[src/rtl/ram_burst_ctrl.sv]
// ram_burst_ctrl: initiator-side burst controller for a single-port synchronous RAM.
// Takes burst commands over valid/ready, streams write beats into the RAM one
// per accepted beat, issues back-to-back read addresses and returns the read
// data on a registered stream. Addresses wrap modulo 2^AW.
//
// Ports:
//   clk, rst_n                 system clock, async active-low reset
//   cmd_valid/cmd_ready        command handshake (ready only in IDLE)
//   cmd_write/addr/len         burst direction, start address, beats-1
//   wr_valid/wr_ready/wr_data  write beat stream (ready only in WR)
//   rd_valid/rd_data/rd_last   registered read beat stream, no backpressure
//   busy                       controller not in IDLE
//   ram_addr/ram_rw/ram_din    registered RAM request
//   ram_dout                   RAM read data, valid READ_LAT edges after address launch
//
// state | meaning
// ------+---------------------------------------------------------------
// IDLE  | waiting for a command; RAM held in read mode
// WR    | accepting write beats, one RAM write per accepted beat
// RD    | launching one read address per cycle
// DRAIN | all reads launched; waiting for outstanding tags to return
module ram_burst_ctrl #(
  parameter int AW       = 8,
  parameter int DW       = 32,
  parameter int READ_LAT = 1
) (
  input  logic          clk,
  input  logic          rst_n,
  input  logic          cmd_valid,
  output logic          cmd_ready,
  input  logic          cmd_write,
  input  logic [AW-1:0] cmd_addr,
  input  logic [AW-1:0] cmd_len,
  input  logic          wr_valid,
  output logic          wr_ready,
  input  logic [DW-1:0] wr_data,
  output logic          rd_valid,
  output logic [DW-1:0] rd_data,
  output logic          rd_last,
  output logic          busy,
  output logic [AW-1:0] ram_addr,
  output logic          ram_rw,
  output logic [DW-1:0] ram_din,
  input  logic [DW-1:0] ram_dout
);

  typedef enum logic [1:0] {IDLE, WR, RD, DRAIN} state_e;

  localparam logic [AW-1:0] ONE = {{(AW-1){1'b0}}, 1'b1};

  state_e              state_q, state_d;
  logic [AW-1:0]       cur_q, cur_d;
  logic [AW-1:0]       cnt_q, cnt_d;
  logic [AW-1:0]       ram_addr_q, ram_addr_d;
  logic                ram_rw_q, ram_rw_d;
  logic [DW-1:0]       ram_din_q, ram_din_d;
  logic                rd_valid_q, rd_valid_d;
  logic                rd_last_q, rd_last_d;
  logic [DW-1:0]       rd_data_q, rd_data_d;
  // Read tag pipeline: bit 0 is written at address launch, the MSB exits
  // on the edge where ram_dout is sampled.
  logic [READ_LAT-1:0] tag_v_q, tag_v_d;
  logic [READ_LAT-1:0] tag_l_q, tag_l_d;

  always_comb begin
    state_d    = state_q;
    cur_d      = cur_q;
    cnt_d      = cnt_q;
    ram_addr_d = ram_addr_q;
    ram_rw_d   = 1'b0;
    ram_din_d  = ram_din_q;
    rd_data_d  = rd_data_q;
    tag_v_d    = tag_v_q << 1;
    tag_l_d    = tag_l_q << 1;

    rd_valid_d = tag_v_q[READ_LAT-1];
    rd_last_d  = tag_v_q[READ_LAT-1] & tag_l_q[READ_LAT-1];
    if (tag_v_q[READ_LAT-1]) begin
      rd_data_d = ram_dout;
    end

    case (state_q)
      IDLE: begin
        if (cmd_valid) begin
          cur_d   = cmd_addr;
          cnt_d   = cmd_len;
          state_d = cmd_write ? WR : RD;
        end
      end
      WR: begin
        if (wr_valid) begin
          ram_rw_d   = 1'b1;
          ram_addr_d = cur_q;
          ram_din_d  = wr_data;
          cur_d      = cur_q + ONE;
          cnt_d      = cnt_q - ONE;
          if (cnt_q == '0) begin
            state_d = IDLE;
          end
        end
      end
      RD: begin
        ram_addr_d = cur_q;
        cur_d      = cur_q + ONE;
        cnt_d      = cnt_q - ONE;
        tag_v_d[0] = 1'b1;
        tag_l_d[0] = (cnt_q == '0);
        if (cnt_q == '0) begin
          state_d = DRAIN;
        end
      end
      DRAIN: begin
        // Leave once the last outstanding tag exits on this edge.
        if (tag_v_d == '0) begin
          state_d = IDLE;
        end
      end
      default: state_d = IDLE;
    endcase
  end

  always_ff @(posedge clk or negedge rst_n) begin
    if (!rst_n) begin
      state_q    <= IDLE;
      cur_q      <= '0;
      cnt_q      <= '0;
      ram_addr_q <= '0;
      ram_rw_q   <= 1'b0;
      ram_din_q  <= '0;
      rd_valid_q <= 1'b0;
      rd_last_q  <= 1'b0;
      rd_data_q  <= '0;
      tag_v_q    <= '0;
      tag_l_q    <= '0;
    end else begin
      state_q    <= state_d;
      cur_q      <= cur_d;
      cnt_q      <= cnt_d;
      ram_addr_q <= ram_addr_d;
      ram_rw_q   <= ram_rw_d;
      ram_din_q  <= ram_din_d;
      rd_valid_q <= rd_valid_d;
      rd_last_q  <= rd_last_d;
      rd_data_q  <= rd_data_d;
      tag_v_q    <= tag_v_d;
      tag_l_q    <= tag_l_d;
    end
  end

  assign cmd_ready = (state_q == IDLE);
  assign wr_ready  = (state_q == WR);
  assign busy      = (state_q != IDLE);
  assign ram_addr  = ram_addr_q;
  assign ram_rw    = ram_rw_q;
  assign ram_din   = ram_din_q;
  assign rd_valid  = rd_valid_q;
  assign rd_last   = rd_last_q;
  assign rd_data   = rd_data_q;

endmodule

[config.mk]
export PLATFORM = asap7
export DESIGN_NAME = ram_burst_ctrl
export DESIGN_NICKNAME = d
export VERILOG_FILES = /design/src/rtl/ram_burst_ctrl.sv
export SDC_FILE = /design/constraint.sdc
export NUM_CORES = 1
export LEC_CHECK = 0
export BUFFER_PORTS_ARGS = -buffer_cell BUFx2_ASAP7_75t_R
export CORE_MARGIN = 1.5
export CORE_UTILIZATION = 30
export CORNER = TC
export CTS_CLUSTER_DIAMETER = 50
export DETAILED_ROUTE_END_ITERATION = 8
export PLACE_DENSITY = 0.64
export SYNTH_ARGS = -nofsm -noshare
export SYNTH_HDL_FRONTEND = slang
export SYNTH_SLANG_ARGS = --single-unit
[constraint.sdc]
# times in ps, capacitances in fF
create_clock -name clk -period 280 [get_ports clk]
set_input_delay 28 -clock clk [delete_from_list [all_inputs] [get_ports clk]]
set_output_delay 28 -clock clk [all_outputs]
set_load 1 [all_outputs]
[asap7_excerpts/config.mk]
# From asap7/config.mk (excerpt)
# The design's config.mk overrides what is set with ?=.
export DONT_USE_CELLS          = *x1p*_ASAP7* *xp*_ASAP7*
export DONT_USE_CELLS          += SDF* ICG*
export IO_PLACER_H             ?= M4
export IO_PLACER_V             ?= M5
export PLACE_DENSITY ?= 0.60
export MIN_ROUTING_LAYER       ?= M2
export MIN_CLK_ROUTING_LAYER   ?= M4
export MAX_ROUTING_LAYER       ?= M7
[asap7_excerpts/tech.lef]
# From asap7/lef/asap7_tech_1x_201209.lef (excerpt)
LAYER M2
  TYPE ROUTING ;
  DIRECTION HORIZONTAL ;
  WIDTH 0.018 ;
  PITCH 0.045 0.036 ;
END M2
LAYER M3
  TYPE ROUTING ;
  DIRECTION VERTICAL ;
  PITCH 0.036 ;
  WIDTH 0.018 ;
END M3
LAYER M4
  TYPE ROUTING ;
  DIRECTION HORIZONTAL ;
  PITCH 0.048 ;
  WIDTH 0.024 ;
END M4
LAYER M5
  TYPE ROUTING ;
  DIRECTION VERTICAL ;
  PITCH 0.048 ;
  WIDTH 0.024 ;
END M5
LAYER M6
  TYPE ROUTING ;
  DIRECTION HORIZONTAL ;
  PITCH 0.064 ;
  WIDTH 0.032 ;
END M6
LAYER M7
  TYPE ROUTING ;
  DIRECTION VERTICAL ;
  PITCH 0.064 ;
  WIDTH 0.032 ;
  TYPE ROUTING ;
  DIRECTION VERTICAL ;
END M7
# From asap7/lef/asap7sc7p5t_28_R_1x_220121a.lef (excerpt)
SITE asap7sc7p5t
  CLASS CORE ;
  SIZE 0.054 BY 0.270 ;
END asap7sc7p5t
[asap7_excerpts/setRC.tcl]
# From asap7/setRC.tcl (excerpt)
# kohm/um and fF/um, for estimates until the routed wires are extracted.
set_layer_rc -layer M2 -resistance 4.62311E-02 -capacitance 1.84542E-01
set_layer_rc -layer M3 -resistance 3.63251E-02 -capacitance 1.53955E-01
set_layer_rc -layer M4 -resistance 2.03083E-02 -capacitance 1.89434E-01
set_layer_rc -layer M5 -resistance 1.93005E-02 -capacitance 1.71593E-01
set_layer_rc -layer M6 -resistance 1.18619E-02 -capacitance 1.76146E-01
set_layer_rc -layer M7 -resistance 1.25311E-02 -capacitance 1.47030E-01
set_wire_rc -signal -resistance 3.23151E-02 -capacitance 1.73323E-01
set_wire_rc -clock -resistance 5.13971E-02 -capacitance 1.44549E-01
[asap7_excerpts/cells.lib]
/* An excerpt, not the whole library; the values are those that the flow read. Cells: for some kinds
   of gate, the type with the most total area after synthesis of the first run. It also covers part
   of the worst setup path after synthesis of the first run. Some of that path's arcs have their
   delay table, with only the index points near the path's slews and loads. Where several tables fit
   an arc's edges, the slowest sets its delay; tables that set no delay on this path are left out.
   The other tables are samples, cut to their first index points. Units and nominal conditions, the
   same in each file, are given once. Everything else is left out. */
/* asap7/lib/NLDM/asap7sc7p5t_AO_RVT_TT_nldm_211120.lib.gz */
library (asap7sc7p5t_AO_RVT_TT_nldm_211120) {
  delay_model : table_lookup;
  capacitive_load_unit (1,ff);
  leakage_power_unit : "1pW";
  time_unit : "1ps";
  voltage_unit : "1V";
  input_threshold_pct_fall : 50;
  input_threshold_pct_rise : 50;
  nom_temperature : 25;
  nom_voltage : 0.7;
  output_threshold_pct_fall : 50;
  output_threshold_pct_rise : 50;
  slew_lower_threshold_pct_fall : 10;
  slew_lower_threshold_pct_rise : 10;
  slew_upper_threshold_pct_fall : 90;
  slew_upper_threshold_pct_rise : 90;
  operating_conditions (PVT_0P7V_25C) {
    process : 1;
    temperature : 25;
    voltage : 0.7;
  }
  lu_table_template (delay_template_7x7_x1) {
    variable_1 : input_net_transition;
    variable_2 : total_output_net_capacitance;
  }
  cell (AO21x1_ASAP7_75t_R) {
    area : 0.08748;
    leakage_power () {
      value : 121.333;
    }
    pin (Y) {
      direction : output;
      function : "(A1 * A2) + (B)";
      max_capacitance : 46.08;
    }
    pin (A1) {
      direction : input;
      capacitance : 0.556025;
      rise_capacitance : 0.556025;
      fall_capacitance : 0.547479;
    }
    pin (A2) {
      direction : input;
      capacitance : 0.57002;
      rise_capacitance : 0.57002;
      fall_capacitance : 0.56961;
    }
    pin (B) {
      direction : input;
      capacitance : 0.570737;
      rise_capacitance : 0.56451;
      fall_capacitance : 0.570737;
    }
  }
  cell (AOI221x1_ASAP7_75t_R) {
    area : 0.20412;
    pin (Y) {
      direction : output;
      function : "(!A1 * !B1 * !C) + (!A1 * !B2 * !C) + (!A2 * !B1 * !C) + (!A2 * !B2 * !C)";
      max_capacitance : 46.08;
      timing () {
        related_pin : "B2";
        timing_sense : negative_unate;
        timing_type : combinational;
        when : "(A1 * !A2 * B1 * !C)";
        cell_rise (delay_template_7x7_x1) {
          index_1 ("10, 20, 40");
          index_2 ("0.72, 1.44");
          values ( \
            "14.8802, 19.101", \
            "17.4617, 21.7238", \
            "21.3203, 26.3189" \
          );
        }
      }
    }
    pin (A1) {
      direction : input;
      capacitance : 0.882277;
      rise_capacitance : 0.86557;
      fall_capacitance : 0.882277;
    }
    pin (A2) {
      direction : input;
      capacitance : 0.835462;
      rise_capacitance : 0.826787;
      fall_capacitance : 0.835462;
    }
    pin (B1) {
      direction : input;
      capacitance : 0.88196;
      rise_capacitance : 0.869518;
      fall_capacitance : 0.88196;
    }
    pin (B2) {
      direction : input;
      capacitance : 0.841105;
      rise_capacitance : 0.8349;
      fall_capacitance : 0.841105;
    }
    pin (C) {
      direction : input;
      capacitance : 0.869254;
      rise_capacitance : 0.869254;
      fall_capacitance : 0.868518;
    }
  }
}
/* asap7/lib/NLDM/asap7sc7p5t_INVBUF_RVT_TT_nldm_220122.lib.gz */
library (asap7sc7p5t_INVBUF_RVT_TT_nldm_211120) {
  cell (INVx1_ASAP7_75t_R) {
    area : 0.04374;
    leakage_power () {
      value : 51.1588;
    }
    pin (Y) {
      direction : output;
      function : "!A";
      max_capacitance : 46.08;
    }
    pin (A) {
      direction : input;
      capacitance : 0.619928;
      rise_capacitance : 0.619928;
      fall_capacitance : 0.619647;
    }
  }
}
/* asap7/lib/NLDM/asap7sc7p5t_OA_RVT_TT_nldm_211120.lib.gz */
library (asap7sc7p5t_OA_RVT_TT_nldm_211120) {
  cell (OA21x2_ASAP7_75t_R) {
    area : 0.10206;
    leakage_power () {
      value : 177.822;
    }
    pin (Y) {
      direction : output;
      function : "(A1 * B) + (A2 * B)";
      max_capacitance : 92.16;
    }
    pin (A1) {
      direction : input;
      capacitance : 0.554684;
      rise_capacitance : 0.547145;
      fall_capacitance : 0.554684;
    }
    pin (A2) {
      direction : input;
      capacitance : 0.584891;
      rise_capacitance : 0.583924;
      fall_capacitance : 0.584891;
    }
    pin (B) {
      direction : input;
      capacitance : 0.572654;
      rise_capacitance : 0.572654;
      fall_capacitance : 0.565111;
    }
  }
}
/* asap7/lib/NLDM/asap7sc7p5t_SEQ_RVT_TT_nldm_220123.lib */
library (asap7sc7p5t_SEQ_RVT_TT_nldm_220123) {
  lu_table_template (delay_template_7x7) {
    variable_1 : input_net_transition;
    variable_2 : total_output_net_capacitance;
  }
  power_lut_template (passive_power_template_7x1) {
    variable_1 : input_transition_time;
  }
  cell (DFFASRHQNx1_ASAP7_75t_R) {
    area : 0.37908;
    leakage_power () {
      value : 288.555;
    }
    pin (QN) {
      direction : output;
      function : "IQN";
      max_capacitance : 46.08;
      timing () {
        related_pin : "CLK";
        timing_sense : non_unate;
        timing_type : rising_edge;
        cell_rise (delay_template_7x7) {
          index_1 ("5, 10");
          index_2 ("2.88, 5.76, 11.52");
          values ( \
            "65.0016, 79.1087, 103.387", \
            "66.7304, 80.8384, 105.117" \
          );
        }
      }
    }
    pin (CLK) {
      direction : input;
      capacitance : 0.462899;
      rise_capacitance : 0.462899;
      fall_capacitance : 0.461096;
      internal_power () {
        when : "(!D * !RESETN * !SETN * !QN)";
        rise_power (passive_power_template_7x1) {
          index_1 ("5, 10");
          values ( \
            "0.267014, 0.264108" \
          );
        }
      }
    }
    pin (D) {
      direction : input;
      capacitance : 0.561679;
      rise_capacitance : 0.561679;
      fall_capacitance : 0.558755;
    }
    pin (RESETN) {
      direction : input;
      capacitance : 0.73979;
      rise_capacitance : 0.73979;
      fall_capacitance : 0.737324;
    }
    pin (SETN) {
      direction : input;
      capacitance : 1.07945;
      rise_capacitance : 1.07724;
      fall_capacitance : 1.07945;
    }
    ff (IQN,IQNN) {
      clear : "!SETN";
      clocked_on : "CLK";
      next_state : "!D";
      preset : "!RESETN";
    }
  }
}
/* asap7/lib/NLDM/asap7sc7p5t_SIMPLE_RVT_TT_nldm_211120.lib.gz */
library (asap7sc7p5t_SIMPLE_RVT_TT_nldm_211120) {
  lu_table_template (delay_template_7x7_x1) {
    variable_1 : input_net_transition;
    variable_2 : total_output_net_capacitance;
  }
  cell (AND2x2_ASAP7_75t_R) {
    area : 0.08748;
    leakage_power () {
      value : 149.786;
    }
    pin (Y) {
      direction : output;
      function : "(A * B)";
      max_capacitance : 92.16;
    }
    pin (A) {
      direction : input;
      capacitance : 0.483326;
      rise_capacitance : 0.483326;
      fall_capacitance : 0.470103;
    }
    pin (B) {
      direction : input;
      capacitance : 0.526322;
      rise_capacitance : 0.526025;
      fall_capacitance : 0.526322;
    }
  }
  cell (AND4x1_ASAP7_75t_R) {
    area : 0.10206;
    pin (Y) {
      direction : output;
      function : "(A * B * C * D)";
      max_capacitance : 46.08;
      timing () {
        related_pin : "D";
        timing_sense : positive_unate;
        timing_type : combinational;
        cell_rise (delay_template_7x7_x1) {
          index_1 ("10, 20, 40");
          index_2 ("0.72, 1.44, 2.88");
          values ( \
            "30.4969, 34.6569, 41.6379", \
            "32.0554, 36.2086, 43.1849", \
            "34.6562, 38.8643, 45.865" \
          );
        }
      }
    }
    pin (A) {
      direction : input;
      capacitance : 0.59462;
      rise_capacitance : 0.593463;
      fall_capacitance : 0.59462;
    }
    pin (B) {
      direction : input;
      capacitance : 0.552521;
      rise_capacitance : 0.552521;
      fall_capacitance : 0.541169;
    }
    pin (C) {
      direction : input;
      capacitance : 0.549304;
      rise_capacitance : 0.549304;
      fall_capacitance : 0.53609;
    }
    pin (D) {
      direction : input;
      capacitance : 0.567779;
      rise_capacitance : 0.567779;
      fall_capacitance : 0.554802;
    }
  }
  cell (XOR2x2_ASAP7_75t_R) {
    area : 0.16038;
    pin (Y) {
      direction : output;
      function : "(A * !B) + (!A * B)";
      max_capacitance : 92.16;
      timing () {
        related_pin : "B";
        timing_sense : negative_unate;
        timing_type : combinational;
        when : "A";
        cell_fall (delay_template_7x7_x1) {
          index_1 ("20, 40, 80");
          index_2 ("1.44, 2.88, 5.76");
          values ( \
            "29.9044, 32.8951, 38.0709", \
            "33.2331, 36.2239, 41.3969", \
            "37.781, 40.801, 45.9753" \
          );
        }
      }
    }
    pin (A) {
      direction : input;
      capacitance : 0.920837;
      rise_capacitance : 0.839147;
      fall_capacitance : 0.920837;
    }
    pin (B) {
      direction : input;
      capacitance : 0.972031;
      rise_capacitance : 0.972031;
      fall_capacitance : 0.964337;
    }
  }
}
Word-level counts from Yosys, hierarchy flattened
Index checks and enable logic that the tools add are counted.
{ "classes": {"eq_ne": 7, "n_mux": 18, "n_addsub": 2, "reduce_logical": 9, "bitwise_logic": 1} }
{ "ops": {"columns": ["operator", "n"], "rows": [
  ["one-hot mux 8 bit (3 select lines)", 2],
  ["two-way mux 8 bit", 5],
  ["one-hot mux 8 bit (2 select lines)", 1],
  ["two-way mux 2 bit", 5],
  ["adder 8 x 1 -> 8 bit, second input constant", 1],
  ["zero test 8 bit", 1],
  ["one-hot mux 2 bit (4 select lines)", 1],
  ["subtractor 8 x 1 -> 8 bit, second input constant", 1],
  ["inequality test 2 bit, second input constant", 3],
  ["== test 2 bit, second input constant", 2],
  ["two-way mux 1 bit", 4],
  ["AND reduction 2 bit", 2],
  ["AND reduction 4 bit", 1],
  ["nonzero test 2 bit", 2],
  ["AND reduction 3 bit", 1],
  ["nonzero test 3 bit", 1],
  ["== test 2 x 1 -> 1 bit, second input constant", 1],
  ["zero test 2 bit", 1],
  ["inequality test 2 x 1 -> 1 bit, second input constant", 1],
  ["bitwise AND 1 bit", 1]
]} }
{ "word_totals": {"reg_bits": 95, "output_inout_bits": 78, "in_bits": 85, "elab_cells": 48} }

Logic depth before layout (Yosys ltp)
Gate-level depths: netlist of the first run.
{ "logic_depth": {"depth_word": 4, "mapped_depth": 7} }

Worst setup path before layout of the first run
Ideal clock, no wire load.
{ "synth_path": {"path_type": "reg-to-reg", "from": "reg cnt_q[0]", "to": "reg cnt_q[7]", "n_path_buf": 0, "arrival_ps": 206.6, "stages_incl_launch_ff": 5, "path_slack_ps": 45.3, "setup_time_ps": 28.1, "cell_sequence": "DFFASRHQNx1 -> AND4x2 -> AND4x1 -> XOR2x2 -> AOI221x1"} }
{ "synth_between": {"elab_chain_cells": 3} }
{ "synth_lines": {"columns": ["item", "line", "text"], "rows": [
  ["from (decl)", "53", "logic [AW-1:0] cnt_q, cnt_d;"],
  ["from (signal assigned)", "138", "cnt_q <= cnt_d;"],
  ["subtractor 8 x 1 -> 8 bit (*)", "96, 105", null],
  ["two-way mux 8 bit", "91", "if (wr_valid) begin"],
  ["one-hot mux 8 bit (3 select lines) (*)", "82", "case (state_q)"]
]} }
Mark *: on every way between the ends. The rest lies on a longest branch, timed or not. The select of a mux whose other input is x is not followed.
A chain may end at the register's enable or synchronous reset.

Worst setup path in the final report of the first run
{ "layout_path": {"from": "reg state_q[1]", "to": "reg cnt_q[5]"} }
{ "layout_between": {"elab_chain_cells": 3} }
{ "layout_lines": {"columns": ["item", "line", "text"], "rows": [
  ["from (decl)", "51", "state_e state_q, state_d;"],
  ["from (signal assigned)", "136", "state_q <= state_d;"],
  ["== test 2 x 1 -> 1 bit, or another cell as far along", "82", null],
  ["inequality test 2 bit (no source line) / nonzero test 3 bit (equally long branches)", null, null],
  ["AND reduction 3 bit (no source line)", null, null]
]} }
Parallel ways exist; a longest one is shown, timed or not.

Cells and area after synthesis of the first run, for the excerpt's cell types
{ "synth_cells_by_type": {"columns": ["cell_type", "n", "area_um2"], "rows": [
  ["DFFASRHQNx1", 95, 36.013],
  ["AO21x1", 81, 7.086],
  ["AND2x2", 69, 6.036],
  ["INVx1", 91, 3.980],
  ["OA21x2", 17, 1.735],
  ["XOR2x2", 2, 0.321],
  ["AOI221x1", 1, 0.204],
  ["AND4x1", 1, 0.102],
  ["other types (28)", 88, 9.185],
  ["total", 445, 64.662]
]} }

Slew, load and delay along the worst setup path after synthesis of the first run
Ideal clock, no wire load.
{ "synth_path_start": {"path_type": "reg-to-reg", "launch_clock_arrival_ps": 0.0} }
{ "synth_path_arcs": {"columns": ["cell_type", "arc", "edges", "input_transition_ps", "output_load_fF", "cell_delay_ps", "t_out_ps"], "rows": [
  ["DFFASRHQNx1", "CLK to QN", "rise to rise", 0.0, 4.09, 69.2, 69.2],
  ["AND4x2", "A to Y", "rise to rise", 49.3, 4.34, 52.9, 122.1],
  ["AND4x1", "D to Y", "rise to rise", 30.2, 2.07, 40.6, 162.8],
  ["XOR2x2", "B to Y", "rise to fall", 26.8, 0.84, 29.8, 192.5],
  ["AOI221x1", "B2 to Y", "fall to rise", 10.2, 0.56, 14.0, 206.6]
]} }
{ "synth_capture": {"arrival_ps": 206.6, "t_required_ps": 251.9, "path_slack_ps": 45.3} }

==> results of run 1 <==
final cells by class:
| class | count | area (µm²) |
|---|---|---|
| Clock buffer | 11 | 1.20 |
| Clock inverter | 4 | 0.365 |
| Fill cell | 1043 | 115 |
| Inverter | 93 | 4.10 |
| Multi-Input combinational cell | 234 | 22.5 |
| Sequential cell | 95 | 36.0 |
| Tap cell | 106 | 3.09 |
| Tie cell | 95 | 4.16 |
| Timing Repair Buffer | 303 | 22.9 |
power by group:
part | internal (mW) | leakage, nW | switching, mW
sequential | 0.367 | 15.4 | 0.0384
combinational | 0.167 | 54.9 | 0.138
clock | 0.0844 | 1.88 | 0.137
total | 0.619 | 72.2 | 0.314
what timing repair did:
item / 4_1_cts / 5_1_grt
endpoints found under the hold margin: 116 / 1
hold buffers: 116 / 1
setup buffers: 0 / 4
endpoints found under the setup margin: 0 / 3
placed cells by master, fill, tap and decap left out, drive strengths merged, types with 7 or more instances in the layout:
cell and n:
INV 97, AOI21 9, OA21 17, BUF 314, AO21 81, AND2 70
AND3 7, OR3 12, AO22 7, DFFASRHQN 95, TIEHI 95
per-layer routing:
metal | track usage | vias to the layer above
M7 | 0 | -
M4 | 0.0205 | 89
M6 | 0 | 0
M1 | - | 2078
M2 | 0.154 | 2881
M3 | 0.115 | 346
M5 | 0.0241 | 0
cell usage after synthesis (all sizes together) (3+ instances only):
library cell	n	area, µm²
DFFASRHQN	95	36.0
INV	93	4.10
AO21	81	7.09
AND2	70	6.18
BUF	22	2.04
OA21	17	1.74
OR3	12	1.06
AOI21	9	1.05
AND3	7	0.612
AO22	7	0.933
NOR2	5	0.437
AO32	3	0.350
OAI22	3	0.437
through the flow:
step	util	hold WS, ps	std cells	cell area [µm²]
after floorplan	-	6.84	539	68.8
after global placement	0.400	48.7	805	83.8
after detailed placement	0.400	49.3	805	83.8
after CTS	0.448	0.583	936	93.8
after global routing	0.450	0.859	941	94.2
final	0.450	4.62	941	94.2
flip-flops by register name, summed over array words and instances, names as in the netlist:
signal      flops
rd_data        32
tag_l_q         1
ram_addr        8
rd_valid_d      1
ram_rw          1
rd_last         1
state_q         2
rd_valid        1
cur_q           8
cnt_q           8
ram_din        32
path summary, 6_finish.rpt:
kind / slack [ps] / from / cells past startpoint / to
worst max-delay path: 14 / state_q[1]$_DFFE_PN0P_ / 5 / cnt_q[5]$_DFFE_PN0P_
worst min-delay path: 5 / cmd_write / 4 / state_q[1]$_DFFE_PN0P_
worst max register to register: 14 / state_q[1]$_DFFE_PN0P_ / 5 / cnt_q[5]$_DFFE_PN0P_
worst min register to register: 46 / tag_l_q$_DFF_PN0_ / 1 / rd_last$_DFF_PN0_
max in group asynchronous: 198 / rst_n / 4 / ram_din[29]$_DFFE_PN0P_
min in group asynchronous: 12 / rst_n / 4 / rd_data[2]$_DFFE_PN0P_
logic make-up after synthesis:
kind of cell,Yosys count,share of synthesized area
DFF,95,0.557
buffers and inverters,115,0.0949
xor gates and xnor gates,3,0.00744
and+or+nand+nor,105,0.148
other,1,0.000676
AOI/OAI and AO/OA,126,0.192
worst register-to-register path: cells and delay by family (launching register included):
kind,cells,stage delay [ps]
XOR/XNOR,1,56
AND/OR/NAND/NOR,1,35
AO/OA/AOI/OAI,2,45
flip-flops,1,84
buffers and inverters,1,32
==> flow_summary.json, run 1 <==
{
  "endpoint_kind": "flop",
  "top_layer_used": "M5",
  "finalSetupViolCount": 0,
  "cpPeakStageDelay_ps": 84,
  "nets": 916,
  "antenna_left": 0,
  "fin_ws_ps": 14.2,
  "cts_buffers": 9,
  "finalHoldViolations": 0,
  "htree_levels": 3,
  "synth_area_um2": 64.7,
  "cts_tree": "done",
  "overflow": 0,
  "drv_cap": 0,
  "grt_pass1_wl_um": 2620,
  "arrival_ps": 316,
  "min_path_type": "primary input to flop",
  "vias": 5394,
  "fin_crit_sh": 0.949,
  "fin_skew_ps": 5.36,
  "leakage_nw": 72.2,
  "min_period_ps": 266,
  "path_max_fanout": 16,
  "crit_type": "flop to flop",
  "row_count": 53,
  "yosysWarnings": 1,
  "power.density_nw_per_um2": 9900,
  "cts_root_buf": "BUFx4",
  "path_buf_inv": 1,
  "startpoint_type": "flop",
  "ir_drop_v": 0.00272,
  "layout-drive-gt1-share": 0.501,
  "cts_sinks": 95,
  "ctsResizeCount": 0,
  "max_slew_margin": 0.455,
  "crit_chain": "BUFx3, XOR2x2, AND2x2, AO32x1, AO21x1",
  "wl_per_cell_um": 1.75,
  "pre_cts_ws_ps": 9.22,
  "synthDistinctLibCells": 36,
  "insertedDiodeCount": 0,
  "grt_usage": 0.0636,
  "post_drt_via_cell_ratio": 5.73,
  "synthCells": 445,
  "die_x_um": 17.7,
  "power_mw": 0.933,
  "area_growth_pct": 45.8,
  "max_clock_freq_ghz": 3.76,
  "routed_wl_um": 1650,
  "worst_path_max_delay_cell": "DFFASRHQNx1",
  "wl_m4_um": 169,
  "tns_ps": 0,
  "dieArea_um2": 313,
  "io_pins": 163,
  "crit_family": "flip-flops",
  "die_h_um": 17.7,
  "synthFlopType": "DFFASRHQNx1",
  "status": "finished, final reports clean",
  "cp.required_ps": 331,
  "ys_ff_latch": 95,
  "slew_violations": 0,
  "drt-m2-wl_um": 667,
  "m3_length_um": 731,
  "cts.clk_slew.worst_paths_ps": 27,
  "portBuffers": 162,
  "cts_max_path_buffers": 2,
  "hpwl_um": 1160,
  "tightest_slew_ps": 174,
  "syn_avg_cell_area_um2": 0.145,
  "core_area_um2": 209,
  "grt_max_degree": 59,
  "initial_core_util": 0.309,
  "insertion_delay_ps": 66,
  "drc_errors": 0,
  "async_flop_share": 1.00,
  "rsz0062_at_grt": "no",
  "drt_iter0_markers": 144,
  "grt_pass1_vias": 4972,
  "firstDrtPassIters": 4,
  "synth-seq-area-share": 0.557,
  "gp_congestion": 0.522
}
Note: power is estimated with default switching activity, not from simulation.
==> inputs of run 2 (changes only) <==
==> constraint.sdc (replaced) <==
# times in ps, capacitances in fF
create_clock -name clk -period 280 [get_ports clk]
set_input_delay 56 -clock clk [delete_from_list [all_inputs] [get_ports clk]]
set_output_delay 56 -clock clk [all_outputs]
set_load 1 [all_outputs]
==> flow_summary.json, run 2 (same netlist as run 1, synthesis figures left out) <==
{
  "status": "finished, final reports clean",
  "antenna_left": 0,
  "crit_chain": "BUFx3, NAND2x2, INVx2, BUFx3",
  "io_pins": 163,
  "gr-usage-m4": 0.0285,
  "grt_pass1_vias": 4219,
  "drc_errors": 0,
  "fin_skew_ps": 5.72,
  "insertedDiodeCount": 0,
  "cts_sinks": 95,
  "initial_core_util": 0.309,
  "tns_ps": 0,
  "tightest_slew_ps": 117,
  "finalHoldViolations": 0,
  "layout_common_cells": "BUFx2, DFFASRHQNx1, TIEHIx1",
  "gp_congestion": 0.512,
  "min_period_ps": 270,
  "startpoint_type": "flop",
  "drv_cap": 0,
  "arrival_ps": 215,
  "fin_ws_ps": 9.50,
  "cts_buffers": 9,
  "layout-drive-gt1-share": 0.428,
  "dp_cells": 804,
  "grt.busiest_layer": "M2",
  "overflow": 0,
  "row_count": 53,
  "routed_wl_um": 1560,
  "firstDrtPassIters": 4,
  "nets": 806,
  "cpPeakStageDelay_ps": 73,
  "area_growth_pct": 33.3,
  "path_max_fanout": 4,
  "max_slew_margin": 0.635,
  "cts_root_buf": "BUFx4",
  "insertion_delay_ps": 68,
  "cts_tree": "done",
  "portBuffers": 162,
  "final_cells": 831,
  "vias": 4899,
  "leakage_nw": 64.8,
  "crit_type": "flop to output pin",
  "min_path_type": "primary input to flop",
  "crit_top_cell": "BUFx3",
  "htree_levels": 3,
  "core_area_um2": 209,
  "grt_max_degree": 39,
  "endpoint_kind": "output pin",
  "grt_usage": 0.0591,
  "grtUsagem3": 0.0971,
  "fin_crit_sh": 0.966,
  "worst_path_max_delay_cell": "DFFASRHQNx1",
  "hpwl_um": 1170,
  "power.density_nw_per_um2": 10600,
  "die_h_um": 17.7,
  "final_util": 0.412,
  "drt_iter0_markers": 87,
  "cts_max_path_buffers": 2,
  "ir_drop_v": 0.00306,
  "max_clock_freq_ghz": 3.70,
  "post_drt_via_cell_ratio": 5.90,
  "use_m2": 0.146,
  "finalSetupViolCount": 0,
  "rsz0062_at_grt": "yes",
  "wl_per_cell_um": 1.88,
  "dieArea_um2": 313,
  "crit_family": "flip-flops",
  "cp.required_ps": 224,
  "layout_commonest_cell": "BUFx2",
  "slew_violations": 0,
  "grt_pass1_wl_um": 2380,
  "cts.clk_slew.worst_paths_ps": 30,
  "pre_cts_ws_ps": 12.8,
  "path_buf_inv": 3,
  "die_x_um": 17.7
}
-- run 2: final cells by class --
cell class                      count  area (µm²)
Clock buffer                       10        1.12
Clock inverter                      5       0.510
Fill cell                        1140         123
Timing Repair Buffer              193        14.7
Inverter                           93        4.13
Tap cell                          106        3.09
Tie cell                           95        4.16
Multi-Input combinational cell    234        22.5
Sequential cell                    95        36.0
-- run 2: power by group --
part	leakage [nW]	internal (mW)	switching, mW	total [mW]
Combinational	47.4	0.147	0.131	0.278
Sequential	15.4	0.367	0.0373	0.404
Clock	2.02	0.0841	0.144	0.229
-- run 2: path summary, 6_finish.rpt --
| check | start | to | slack, ps | depth (start not counted) |
|---|---|---|---|---|
| worst min register to register | tag_l_q$_DFF_PN0_ | rd_last$_DFF_PN0_ | 46 | 1 |
| worst min-delay path | ram_dout[10] | rd_data[10]$_DFFE_PN0P_ | 6 | 2 |
| worst max register to register | state_q[0]$_DFFE_PN0P_ | cnt_q[5]$_DFFE_PN0P_ | 10 | 6 |
| min in group asynchronous | rst_n | rd_data[19]$_DFFE_PN0P_ | 7 | 2 |
| worst max-delay path | state_q[0]$_DFFE_PN0P_ | cmd_ready | 10 | 4 |
| max in group asynchronous | rst_n | rd_data[22]$_DFFE_PN0P_ | 171 | 3 |
-- run 2: layer usage --
layer	routed length, µm	up-vias
M7	0	-
M4	175	89
M1	-	1858
M6	0	0
M5	83	0
M3	638	330
M2	662	2622
-- run 2: through the flow --
step | total power, mW | cell area [µm²] | hold slack, ps
after global routing | 0.950 | 86.2 | 0.493
final | 0.911 | 86.2 | 5.83
after global placement | 0.691 | 83.5 | 50.2
after floorplan | 0.598 | 68.8 | 34.8
after detailed placement | 0.691 | 83.5 | 50.2
after CTS | 0.919 | 85.5 | 1.53
-- run 2: repair_timing --
action | in CTS | in global routing
setup endpoints to repair | 2 | 2
gates cloned | 0 | 0
endpoints found under the hold margin | 18 | 7
setup buffers | 2 | 2
hold buffers | 1 | 7
pin swaps | 0 | 1
resized for setup | 1 | 3
